--- config.mk ---
export PLATFORM = ihp-sg13g2
export DESIGN_NAME = dsp_mac_sequencer
export DESIGN_NICKNAME = d
export VERILOG_FILES = /design/src/rtl/dsp_pkg.sv /design/src/rtl/dsp_tag_pipe.sv /design/src/rtl/dsp_mac_sequencer.sv
export SDC_FILE = /design/constraint.sdc
export NUM_CORES = 1
export LEC_CHECK = 0
export ABC_AREA = 1
export BUFFER_PORTS_ARGS = -buffer_cell sg13g2_buf_4
export CAP_MARGIN = 20
export CORE_MARGIN = 24
export CORE_UTILIZATION = 40
export CTS_BUF_LIST = sg13g2_buf_4
export CTS_CLUSTER_SIZE = 6
export DETAILED_ROUTE_END_ITERATION = 7
export GPL_TIMING_DRIVEN = 1
export PLACE_DENSITY = 0.76
export SLEW_MARGIN = 20
export SYNTH_ARGS = -nofsm -noshare
export SYNTH_HDL_FRONTEND = slang
export SYNTH_SLANG_ARGS = --single-unit
--- constraint.sdc ---
create_clock -name CLK -period 1.5 [get_ports CLK]
set_input_delay 0.3 -clock CLK [delete_from_list [all_inputs] [get_ports CLK]]
set_output_delay 0.3 -clock CLK [all_outputs]
set_load 0.02 [all_outputs]
--- src/rtl/dsp_pkg.sv ---
// Shared types and constants for the DSP MAC sequencer: FSM states, OPMODE
// words, operand tags and the stall limit used by the optional timeout.
package dsp_pkg;

    typedef enum logic [1:0] {
        ST_IDLE   = 2'b00,
        ST_ISSUE  = 2'b01,
        ST_DRAIN  = 2'b10,
        ST_RESULT = 2'b11
    } state_t;

    typedef enum logic [1:0] {
        TAG_NONE  = 2'b00,
        TAG_FIRST = 2'b01,
        TAG_ACC   = 2'b10
    } tag_t;

    // Bit 0 selects X=M, bit 3 selects Z=P; upper nibble stays zero.
    localparam logic [7:0] OPM_FIRST = 8'b0000_0001;
    localparam logic [7:0] OPM_ACC   = 8'b0000_1001;
    localparam logic [7:0] OPM_HOLD  = 8'b0000_1000;

    localparam int              STALL_W   = 10;
    localparam logic [STALL_W-1:0] STALL_MAX = 10'd1023;

    function automatic logic [7:0] opm_of(input tag_t tag);
        logic [7:0] opm;
        case (tag)
            TAG_FIRST: opm = OPM_FIRST;
            TAG_ACC:   opm = OPM_ACC;
            default:   opm = OPM_HOLD;
        endcase
        return opm;
    endfunction

endpackage

--- src/rtl/dsp_tag_pipe.sv ---
// Enable-gated tag shift register that delays each operand's tag so its
// OPMODE reaches the slice in step with the product; shifts only with CE.
module dsp_tag_pipe
    import dsp_pkg::*;
#(
    parameter int DEPTH = 1
) (
    input  logic clk,
    input  logic rst_n,
    input  logic en,
    input  tag_t din,
    output tag_t dout
);

    tag_t sr [DEPTH];

    always_ff @(posedge clk or negedge rst_n) begin
        if (!rst_n) begin
            for (int i = 0; i < DEPTH; i++) sr[i] <= TAG_NONE;
        end else if (en) begin
            sr[0] <= din;
            for (int i = 1; i < DEPTH; i++) sr[i] <= sr[i-1];
        end
    end

    assign dout = sr[DEPTH-1];

endmodule

--- src/rtl/dsp_mac_sequencer.sv ---
// Sequences a pipelined DSP slice (A1/B1, M, P, OPMODE regs) through N-term
// multiply-accumulate jobs. Define DSP_MAC_SEQ_TIMEOUT_EN for the stall abort.
module dsp_mac_sequencer
    import dsp_pkg::*;
#(
    parameter int LEN_W    = 8,
    parameter int PIPE_LAT = 3,
    parameter int OPM_DLY  = 1
) (
    input  logic             CLK,
    input  logic             RST_N,
    input  logic             START,
    input  logic [LEN_W-1:0] LEN,
    output logic             BUSY,
    input  logic             IN_VALID,
    output logic             IN_READY,
    input  logic [17:0]      IN_A,
    input  logic [17:0]      IN_B,
    output logic [17:0]      DSP_A,
    output logic [17:0]      DSP_B,
    output logic [7:0]       DSP_OPMODE,
    output logic             DSP_CE,
    input  logic [47:0]      DSP_P,
    output logic             RES_VALID,
    input  logic             RES_READY,
    output logic [47:0]      RES_DATA,
    output logic             RES_ERR
);

    // Handshakes: a transfer happens on a rising edge where valid && ready;
    // IN_READY and RES_VALID depend only on state, never on the partner's signal.

    localparam int DRN_W = (PIPE_LAT > 1) ? $clog2(PIPE_LAT) : 1;
    localparam logic [DRN_W-1:0] DRN_LAST = DRN_W'(PIPE_LAT - 1);

    state_t            state_q, state_d;
    logic [LEN_W-1:0]  remaining_q, remaining_d;
    logic              first_q, first_d;
    logic [DRN_W-1:0]  drain_q, drain_d;
    logic [47:0]       res_data_q, res_data_d;
    logic              ce;
    logic [17:0]       a_drv, b_drv;
    tag_t              tag_in, tag_out;

`ifdef DSP_MAC_SEQ_TIMEOUT_EN
    logic [STALL_W-1:0] stall_q, stall_d;
    logic               abort_q, abort_d;
    logic               res_err_q, res_err_d;
`endif

    always_ff @(posedge CLK or negedge RST_N) begin
        if (!RST_N) begin
            state_q     <= ST_IDLE;
            remaining_q <= '0;
            first_q     <= 1'b0;
            drain_q     <= '0;
            res_data_q  <= '0;
`ifdef DSP_MAC_SEQ_TIMEOUT_EN
            stall_q     <= '0;
            abort_q     <= 1'b0;
            res_err_q   <= 1'b0;
`endif
        end else begin
            state_q     <= state_d;
            remaining_q <= remaining_d;
            first_q     <= first_d;
            drain_q     <= drain_d;
            res_data_q  <= res_data_d;
`ifdef DSP_MAC_SEQ_TIMEOUT_EN
            stall_q     <= stall_d;
            abort_q     <= abort_d;
            res_err_q   <= res_err_d;
`endif
        end
    end

    always_comb begin
        state_d     = state_q;
        remaining_d = remaining_q;
        first_d     = first_q;
        drain_d     = drain_q;
        res_data_d  = res_data_q;
        ce          = 1'b0;
        a_drv       = '0;
        b_drv       = '0;
        tag_in      = TAG_NONE;
`ifdef DSP_MAC_SEQ_TIMEOUT_EN
        stall_d     = stall_q;
        abort_d     = abort_q;
        res_err_d   = res_err_q;
`endif
        case (state_q)
            ST_IDLE: begin
                if (START) begin
                    if (LEN != '0) begin
                        state_d     = ST_ISSUE;
                        remaining_d = LEN;
                        first_d     = 1'b1;
`ifdef DSP_MAC_SEQ_TIMEOUT_EN
                        stall_d     = '0;
                        abort_d     = 1'b0;
`endif
                    end else begin
                        // Empty job: answer zero without clocking the slice.
                        state_d    = ST_RESULT;
                        res_data_d = '0;
`ifdef DSP_MAC_SEQ_TIMEOUT_EN
                        res_err_d  = 1'b0;
`endif
                    end
                end
            end
            ST_ISSUE: begin
                // A missing operand freezes the whole slice, keeping in-flight terms aligned.
                if (IN_VALID) begin
                    ce          = 1'b1;
                    a_drv       = IN_A;
                    b_drv       = IN_B;
                    tag_in      = first_q ? TAG_FIRST : TAG_ACC;
                    first_d     = 1'b0;
                    remaining_d = remaining_q - LEN_W'(1);
`ifdef DSP_MAC_SEQ_TIMEOUT_EN
                    stall_d     = '0;
`endif
                    if (remaining_q == LEN_W'(1)) begin
                        state_d = ST_DRAIN;
                        drain_d = '0;
                    end
                end
`ifdef DSP_MAC_SEQ_TIMEOUT_EN
                else if (stall_q == STALL_MAX - 1'b1) begin
                    state_d = ST_DRAIN;
                    drain_d = '0;
                    abort_d = 1'b1;
                end else begin
                    stall_d = stall_q + 1'b1;
                end
`endif
            end
            ST_DRAIN: begin
                ce = 1'b1;
                if (drain_q == DRN_LAST) begin
                    state_d    = ST_RESULT;
`ifdef DSP_MAC_SEQ_TIMEOUT_EN
                    res_data_d = abort_q ? 48'd0 : DSP_P;
                    res_err_d  = abort_q;
`else
                    res_data_d = DSP_P;
`endif
                end else begin
                    drain_d = drain_q + DRN_W'(1);
                end
            end
            ST_RESULT: begin
                if (RES_READY) state_d = ST_IDLE;
            end
            default: state_d = ST_IDLE;
        endcase
    end

    dsp_tag_pipe #(
        .DEPTH (OPM_DLY)
    ) u_tag_pipe (
        .clk   (CLK),
        .rst_n (RST_N),
        .en    (ce),
        .din   (tag_in),
        .dout  (tag_out)
    );

    assign BUSY       = (state_q != ST_IDLE);
    assign IN_READY   = (state_q == ST_ISSUE);
    assign RES_VALID  = (state_q == ST_RESULT);
    assign RES_DATA   = res_data_q;
    assign DSP_A      = a_drv;
    assign DSP_B      = b_drv;
    assign DSP_CE     = ce;
    assign DSP_OPMODE = (state_q == ST_ISSUE || state_q == ST_DRAIN) ? opm_of(tag_out) : 8'h00;
`ifdef DSP_MAC_SEQ_TIMEOUT_EN
    assign RES_ERR    = res_err_q;
`else
    assign RES_ERR    = 1'b0;
`endif

endmodule

======== After elaboration in Yosys (flattened, before gate mapping) ========
Index checks and enable logic that the tools add are counted.
word-level totals
  latch bits .............................. 0
  input bits .............................. 97
  bits in writable memories ............... 0
  output and inout port bits .............. 97
  logic and storage cells ................. 68
  memories ................................ 0
  bits in registers ....................... 63
  bits in read-only memories .............. 0
cells by class
  $mul .................................... 0
  div/mod/pow operators ................... 0
  shift-type cells ........................ 0
  add/subtract/negate cells ............... 2
  $lt $le $gt $ge ......................... 0
  reductions and logical operators ........ 11
  eq/ne operators ......................... 15
  mux-type cells .......................... 34
  bitwise logic cells ..................... 0
operators by type and width
  kind                                              number
  2-to-1 mux 48 bit                                 3
  one-hot mux 48 bit (2 select lines)               1
  2-to-1 mux 18 bit                                 4
  2-to-1 mux 8 bit                                  4
  2-to-1 mux 2 bit                                  12
  one-hot mux 8 bit (2 select lines)                1
  != test 2 bit, second input constant              6
  AND reduction 4 bit                               3
  == test 2 bit, second input constant              4
  == test 8 x 1 -> 1 bit, second input constant     1
  one-hot mux 2 bit (4 select lines)                1
  one-hot mux 4 bit (2 select lines)                1
  nonzero test 2 bit                                4
  nonzero test 8 bit                                1
  subtractor 8 x 1 -> 8 bit, second input constant  1
  AND reduction 5 bit                               1
  == test 2 x 1 -> 1 bit, second input constant     2
  2-to-1 mux 1 bit                                  4
  != test 2 x 1 -> 1 bit, second input constant     2
  one-hot mux 1 bit (2 select lines)                2
  one-hot mux 2 bit (2 select lines)                1
  adder 2 x 1 -> 2 bit, second input constant       1
  logical NOT 2 bit                                 1
  logical OR 1 bit                                  1

======== Depth between registers and ports, before layout ========
Gate-level depths: netlist of run 1.
  word-level depth ........................ 4
  gate-level depth with buffers ........... 10

======== Hierarchy ========
Synthesis of run 1 repeated with hierarchy kept, for this count alone.
unflattened totals
  cells, all modules ...................... 395
  area, all modules ....................... 5729.9 µm²
by module, submodules not included
  module             instances  area an instance (µm²)  cells each
  dsp_mac_sequencer  1          5555.7                  386
  dsp_tag_pipe       1          174.2                   9

======== Least setup slack after synthesis of run 1 ========
OpenSTA, ideal clock, no wires.
  path kind ............................... register to output
  from .................................... register state_q[0]
  to ...................................... output port DSP_A[0]
  stages on the path, launching flop included .. 7
  slack ................................... 0.276 ns
  buffers on the path ..................... 2
  arrival time ............................ 0.924 ns
  cells stage by stage .................... dfrbpq_1 -> inv_1 -> nor2_2 -> nand2_1 -> buf_1 -> buf_1 -> nor2b_1
between the ends
  longest elaborated chain between the ends .. 2
ends and longest elaborated chain
  item                    line                     RTL
  start, declared         dsp_mac_sequencer.sv:36  state_t state_q, state_d;
  start signal, assigned  dsp_mac_sequencer.sv:64  state_q <= state_d;
  == test 2 x 1 -> 1 bit  dsp_mac_sequencer.sv:92  case (state_q)
  2-to-1 mux 18 bit       dsp_mac_sequencer.sv:92
  end, declared           dsp_mac_sequencer.sv:19  output logic [17:0] DSP_A,
Every way passes these cells.

======== Worst setup path after layout of run 1 ========
  from .................................... register state_q[0]
  to ...................................... output port DSP_B[2]
between the ends
  longest elaborated chain between the ends .. 2
ends and longest elaborated chain
  item                    line                     RTL
  == test 2 x 1 -> 1 bit  dsp_mac_sequencer.sv:92
  2-to-1 mux 18 bit       dsp_mac_sequencer.sv:92
  end, declared           dsp_mac_sequencer.sv:20  output logic [17:0] DSP_B,
Every way passes these cells.

==> results of run 1 <==
[per-layer routing]
layer   GRT usage, %  up-vias  share of wire, %
Metal2          20.9     1423                56
Metal4        0.0318        0              0.98
Metal1             -     1689                 -
Metal3          12.3       30                43
Metal5             0        -                 0
[state kept, by name (all words and copies together), names as in the netlist]
| signal | flops |
|---|---|
| RES_DATA | 48 |
| u_tag_pipe.dout | 2 |
| state_q | 2 |
| remaining_q | 8 |
| drain_q | 2 |
| first_q | 1 |
[layout by cell type, fill, tap and decap left out, drive strengths merged]
cell	n
nor3	2
xnor2	2
nor2b	38
nand3	9
tielo	7
nor4	1
inv	21
o21ai	13
xor2	1
buf	246
nor2	25
nand2	172
a21oi	13
nand2b	7
dfrbpq	63
[area by class of cell]
| type | count | area, um^2 | area share [%] |
|---|---|---|---|
| clock buffers | 17 | 247 | 2.80 |
| repair buffers | 229 | 3050 | 34.6 |
| tie cells | 7 | 50.8 | 0.577 |
| multi-input cells | 283 | 2260 | 25.6 |
| inverters | 20 | 112 | 1.28 |
| clock inverters | 1 | 5.44 | 0.0618 |
| flip-flops and latches | 63 | 3090 | 35.1 |
[report_power, final]
group / total (uW) / internal (uW) / switching (uW)
clock network: 800 / 413 / 387
registers: 3710 / 3400 / 309
logic: 3200 / 1470 / 1730
[cells by family (layout without fill, tap and decap cells)]
kind of cell	Yosys count	count (layout)	share of synthesized area, %
simple gates	254	254	34.7
flops	63	63	54.4
buf+inv	43	267	5.88
xor+xnor	3	3	0.768
compound gates	26	26	4.16
other cells	1	7	0.128
[worst max path at each step]
stage                     startpoint      endpoint  cells after the start
after floorplan           state_q[0]      DSP_A[0]                      6
after global placement    state_q[0]     DSP_A[16]                      7
after detailed placement  state_q[1]  RES_DATA[34]                     10
after CTS                 state_q[0]     DSP_A[16]                      7
after global routing      state_q[0]      DSP_B[5]                      7
final                     state_q[0]      DSP_B[2]                      7
[repair_timing]
| item | in CTS | in global routing |
|---|---|---|
| pin swaps | 1 | 0 |
| setup buffers | 1 | 3 |
| gates resized for setup | 2 | 8 |
| setup endpoints to repair | 34 | 39 |
[tightest hold or removal path: stages]
cell     delay, ns
buf_4         0.06
nand2_1       0.03
nand2_1       0.04
[through the flow]
stage | power (uW) | area (um^2)
floorplan | 5280 | 5720
global placement | 6830 | 8500
detailed placement | 6930 | 8500
CTS | 7750 | 8770
global route | 8170 | 8810
finish | 7700 | 8810
==> summary.md, run 1 <==
| Metric | Value |
|---|---|
| Status | `finished with violations` |
| Failing checks | `max-fanout violations` |
| Final Core Density | `65.3%` |
| Min-Delay Endpoint | `RES_DATA[37]` |
| Worst-Skew Late Latency | `approximately 0.28 ns` |
| CP startpoint kind | `flip-flop` |
| Power Density | `about 900 nW/um^2` |
| Syn Area/Cell | `14.5 um^2` |
| Max-fanout violation count | `1` |
| Layout Nets | `between 700 and 800` |
| Clk_skew | `0.00403 ns` |
| # rows | `30` |
| Reg2reg end | `RES_DATA[35]` |
| Max-slew violations | `0` |
| Routed WL | `16900 um` |
| Initial antenna violation count | `0` |
| Post-Synthesis Cells | `a little under 400` |
| Wl on Metal2 | `9490 um` |
| Delay-heaviest family, CP | `buffers and inverters` |
| Synth cell types | `21` |
| Pre-CTS setup slack | `0.151 ns` |
| Routed wl Metal3 | `7220 um` |
| Top-count cell post-synth | `nand2_1` |
| Metal4 Wirelength | `165 um` |
| ANT cells | `0` |
| Synth-to-layout area growth | `55.3%` |
| Hold Crit Class | `input pin to flip-flop` |
| Gr ovfl total | `0` |
| Yosys top cell area share | `a little over half` |
| Fill count | `about 700` |
| Reg2reg setup slack | `0.21 ns` |
| TNS Setup | `0 ns` |
| Residual DRC | `0` |
| Number of global-route vias before repair | `~3300` |
| Critical path type | `flip-flop to output pin` |
| Placed Instances | `598` |
| Post-synthesis sequential area ratio | `54.4%` |
| Final setup fails | `0` |
| Vias after detailed routing | `3142` |
| Post-synth top cells | `nand2_1 (171), dfrbpq_1 (63), nor2b_1 (38), nor2_1 (23), inv_1 (18)` |
| Least-Margin Pin Slew | `0.237 ns` |
| Nature of the critical path endpoint | `output pin` |
| Hold Buf Count CTS | `0` |
| Final critical-path setup slack | `0.0948 ns` |
| Buffers plus inverters on the worst setup path | `4` |
| Min-Delay Path Depth | `3` |
| Crit path max-delay cell type | `dfrbpq_2` |
| Cell Area, Synth | `5670 um^2` |
| WHS | `0.187 ns` |
| Share of layout cells above drive strength 1 | `36.3%` |
| Cell leakage power | `0.365 uW` |
| Reg2Reg Launch Point | `state_q[0]` |
| Req. time, crit path | `1.20 ns` |
| Post-Layout Cell Count | `slightly above 600` |
| CP cell instances | `inv_1 > nor2_2 > nand2_2 > buf_4 > buf_2 > nor2b_1 > buf_4` |
| Clock root cell | `buf_4` |
| Tmin final | `1.41 ns` |
| Drt pass-1 iters | `4` |
| Largest net degree at the start of global routing | `17` |
| IO buf count | `186` |
| Tapcells | `0` |
| Rel. slew slack | `between 90% and 100%` |
| Total track usage | `under 10%` |
| Yosys warns | `1` |
| Worst vdd ir | `9480 uV` |
| TritonCTS clock tree | `built` |
| Full die area | `27900 um^2` |
| Fin crit share | `93.7%` |
| Drt wl/cell | `between 20 and 30 um` |
| Initial Util | `42.0%` |
| Core area | `about 13000 um^2` |
| Ranking of synthesized cells by area | `dfrbpq_1 (54%), nand2_1 (22%), nor2b_1 (6.1%)` |
| Antenna viol nets, final | `0` |
| Chip width | `~170 um` |
| Die height | `167 um` |
| Critical path fanouts, max | `7` |
| Initial DRC Count | `138` |
| Worst EP arrival | `1.11 ns` |
| R2r worst-path depth | `10` |
| Cell mode on critical path | `buf_4` |
| Vias per cell | `5.07` |
| Clk buf depth | `2` |
| Final hold vios | `0` |
| Clk sink count | `63` |
| H-tree depth | `4` |
| Top Ports | `about 190` |
| Final Wtd Congestion | `roughly 0.57` |
| Fmax | `712 MHz` |
| Flops & latches, synth | `between 60 and 70` |
| Clock slew at reported path FFs | `around 0.04 ns` |
| First-pass GRT wire length | `around 25000 um` |
| Leading area contributor after synthesis | `dfrbpq_1` |
| Dominant synthesized flop cell | `dfrbpq_1` |
| Hold_sp | `DSP_P[37]` |
| Worst path max stage delay | `0.21 ns` |
| Max-cap violations | `0` |
| Unrepaired setup endpoints after global routing | `no` |
| Num CTS Buffers | `17` |
| HPWL Detailed | `14700 um` |
Power figures use the tool's default switching activity.
==> inputs of run 2 (changes only) <==
==> constraint.sdc (replaced) <==
create_clock -name CLK -period 1.5 [get_ports CLK]
set_input_delay 0.3 -clock CLK [delete_from_list [all_inputs] [get_ports CLK]]
set_output_delay 0.3 -clock CLK [all_outputs]
set_load 0.005 [all_outputs]
==> summary.md, run 2 (synthesis gave the netlist of run 1 again) <==
| Metric | Value |
|---|---|
| Status | `finished with violations (unchanged)` |
| Failing checks | `max-fanout violations (unchanged)` |
| Synth-to-layout area growth | `55.9% (was 55.3%)` |
| WHS | `0.190 ns (was 0.187 ns)` |
| Least-Margin Pin Slew | `0.228 ns (was 0.237 ns)` |
| # rows | `30 (unchanged)` |
| Hold Crit Class | `input pin to flip-flop (unchanged)` |
| Area occupied by multi-input gates | `2250 um^2 (was 2260 um^2)` |
| Commonest non-fill, non-tap cells in the layout | `buf_4 (206), nand2_1 (170), dfrbpq_1 (61) (unchanged)` |
| Worst-Skew Late Latency | `0.27 ns (was 0.28 ns)` |
| Max-slew violations | `0 (unchanged)` |
| Fin crit share | `94.4% (was 93.7%)` |
| CP startpoint kind | `flip-flop (unchanged)` |
| Full die area | `27900 um^2 (unchanged)` |
| Fill count | `698 (was 701)` |
| Cell mode on critical path | `buf_2 (was buf_4)` |
| Max Used Layer | `Metal4 (unchanged)` |
| Clock root cell | `buf_4 (unchanged)` |
| Metal4 Wirelength | `131 um (was 165 um)` |
| Gr ovfl total | `0 (unchanged)` |
| Tapcells | `0 (unchanged)` |
| Tmin final | `1.42 ns (was 1.41 ns)` |
| Core area | `13500 um^2 (unchanged)` |
| Final setup fails | `0 (unchanged)` |
| Initial DRC Count | `123 (was 138)` |
| Buffers plus inverters on the worst setup path | `4 (unchanged)` |
| Final Core Density | `65.5% (was 65.3%)` |
| Antenna viol nets, final | `0 (unchanged)` |
| Vias per cell | `5.04 (was 5.07)` |
| Largest net degree at the start of global routing | `17 (unchanged)` |
| Layout Nets | `719 (was 718)` |
| Num CTS Buffers | `17 (unchanged)` |
| First-pass GRT wire length | `25100 um (was 24700 um)` |
| Placed Instances | `597 (was 598)` |
| Drt wl/cell | `27.6 um (was 27.2 um)` |
| Final critical-path setup slack | `0.0838 ns (was 0.0948 ns)` |
| Clock slew at reported path FFs | `0.04 ns (about the same)` |
| Req. time, crit path | `1.20 ns (about the same)` |
| Clk buf depth | `2 (unchanged)` |
| Vias after detailed routing | `3130 (was 3142)` |
| Power Density | `823 nW/um^2 (was 874 nW/um^2)` |
| Chip width | `167 um (unchanged)` |
| H-tree depth | `4 (unchanged)` |
| Routed WL | `17100 um (was 16900 um)` |
| Clk_skew | `0.00553 ns (was 0.00403 ns)` |
| Final hold vios | `0 (unchanged)` |
| Wl on Metal2 | `9720 um (was 9490 um)` |
| Die height | `167 um (unchanged)` |
| Initial Util | `42.0% (unchanged)` |
| Register area | `3090 um^2 (unchanged)` |
| Cell leakage power | `0.365 uW (about the same)` |
| Residual DRC | `0 (unchanged)` |
| Final Wtd Congestion | `0.574 (was 0.569)` |
| Max-fanout violation count | `1 (unchanged)` |
| Clk sink count | `63 (unchanged)` |
| Delay-heaviest family, CP | `buffers and inverters (unchanged)` |
| Crit path max-delay cell type | `dfrbpq_2 (unchanged)` |
| Most common cell after layout, fill and taps aside | `buf_4 (unchanged)` |
| Drt pass-1 iters | `4 (unchanged)` |
| Initial antenna violation count | `0 (unchanged)` |
| Total track usage | `8.24% (was 8.07%)` |
| Rel. slew slack | `90.9% (was 90.6%)` |
| Pre-CTS setup slack | `0.146 ns (was 0.151 ns)` |
| Post-Layout Cell Count | `621 (was 620)` |
| Nature of the critical path endpoint | `output pin (unchanged)` |
| Critical path fanouts, max | `6 (was 7)` |
| Worst path max stage delay | `0.20 ns (was 0.21 ns)` |
| Critical path type | `flip-flop to output pin (unchanged)` |
| ANT cells | `0 (unchanged)` |
| IO buf count | `186 (unchanged)` |
| TritonCTS clock tree | `built (unchanged)` |
| Unrepaired setup endpoints after global routing | `yes (was no)` |
| CP cell instances | `inv_1 > nor2_2 > nand2_2 > buf_2 > buf_2 > nor2b_1 > buf_4 (was inv_1 > nor2_2 > nand2_2 > buf_4 > buf_2 > nor2b_1 > buf_4)` |
| Routed wl Metal3 | `7260 um (was 7220 um)` |
| Number of global-route vias before repair | `3329 (was 3292)` |
| Worst vdd ir | `32200 uV (was 9480 uV)` |
| Worst EP arrival | `1.12 ns (was 1.11 ns)` |
| Max-cap violations | `0 (unchanged)` |
| Top Ports | `194 (unchanged)` |
| HPWL Detailed | `14900 um (was 14700 um)` |
| Share of layout cells above drive strength 1 | `36.4% (was 36.3%)` |
| Hold Buf Count CTS | `0 (unchanged)` |
| Fmax | `706 MHz (was 712 MHz)` |
| Max reg flops | `48 (unchanged)` |
## run 2: final timing paths
path                       slack (ns)        start           end  cells past startpoint
max in group asynchronous        0.84        RST_N  RES_DATA[24]                      3
min reg2reg                      0.29  RES_DATA[8]   RES_DATA[8]                      2
max                              0.08   state_q[0]     DSP_A[16]                      7
max reg2reg                      0.18   state_q[0]  RES_DATA[27]                     10
min                              0.19     DSP_P[7]   RES_DATA[7]                      3
min in group asynchronous        0.22        RST_N    drain_q[1]                      1
## run 2: stage by stage
step	setup TNS, ns	total power (uW)	area (um^2)
final	0	7280	8850
after global routing	-0.0186	7770	8850
after CTS	0	7300	8780
after detailed placement	0	6470	8520
after global placement	0	6390	8510
after floorplan	0	4820	5720
## run 2: power breakdown
| group | switching, uW | total, uW | internal [uW] |
|---|---|---|---|
| sequential | 304 | 3700 | 3400 |
| combinational | 1290 | 2780 | 1480 |
| clock | 389 | 802 | 413 |
## run 2: repair_timing
action | 4_1_cts | 5_1_grt
gates resized for setup | 4 | 5
setup endpoints to repair | 25 | 35
setup buffers | 0 | 7
pin swaps | 0 | 1
## run 2: layout make-up
type | count | share of cell area, %
sequential | 63 | 34.9
inverter | 20 | 1.27
timing repair buffer | 230 | 34.9
multi-input combinational | 283 | 25.4
tie | 7 | 0.574
clock inverter | 1 | 0.0615
clock buffer | 17 | 2.79
## run 2: worst register-to-register path, stage by stage (launching register included)
cell	delay [ns]
dfrbpq_2	0.20
buf_2	0.09
nor2_1	0.08
inv_1	0.09
o21ai_1	0.14
nor2_1	0.08
o21ai_1	0.11
buf_8	0.14
buf_1	0.15
nand2_1	0.09
nand2_1	0.04
## run 2: per-layer routing
layer   up-vias  global-route usage (%)
Metal3       25                    12.7
Metal2     1412                    21.3
Metal1     1693                       -
Metal4        0                       0
Metal5        -                       0
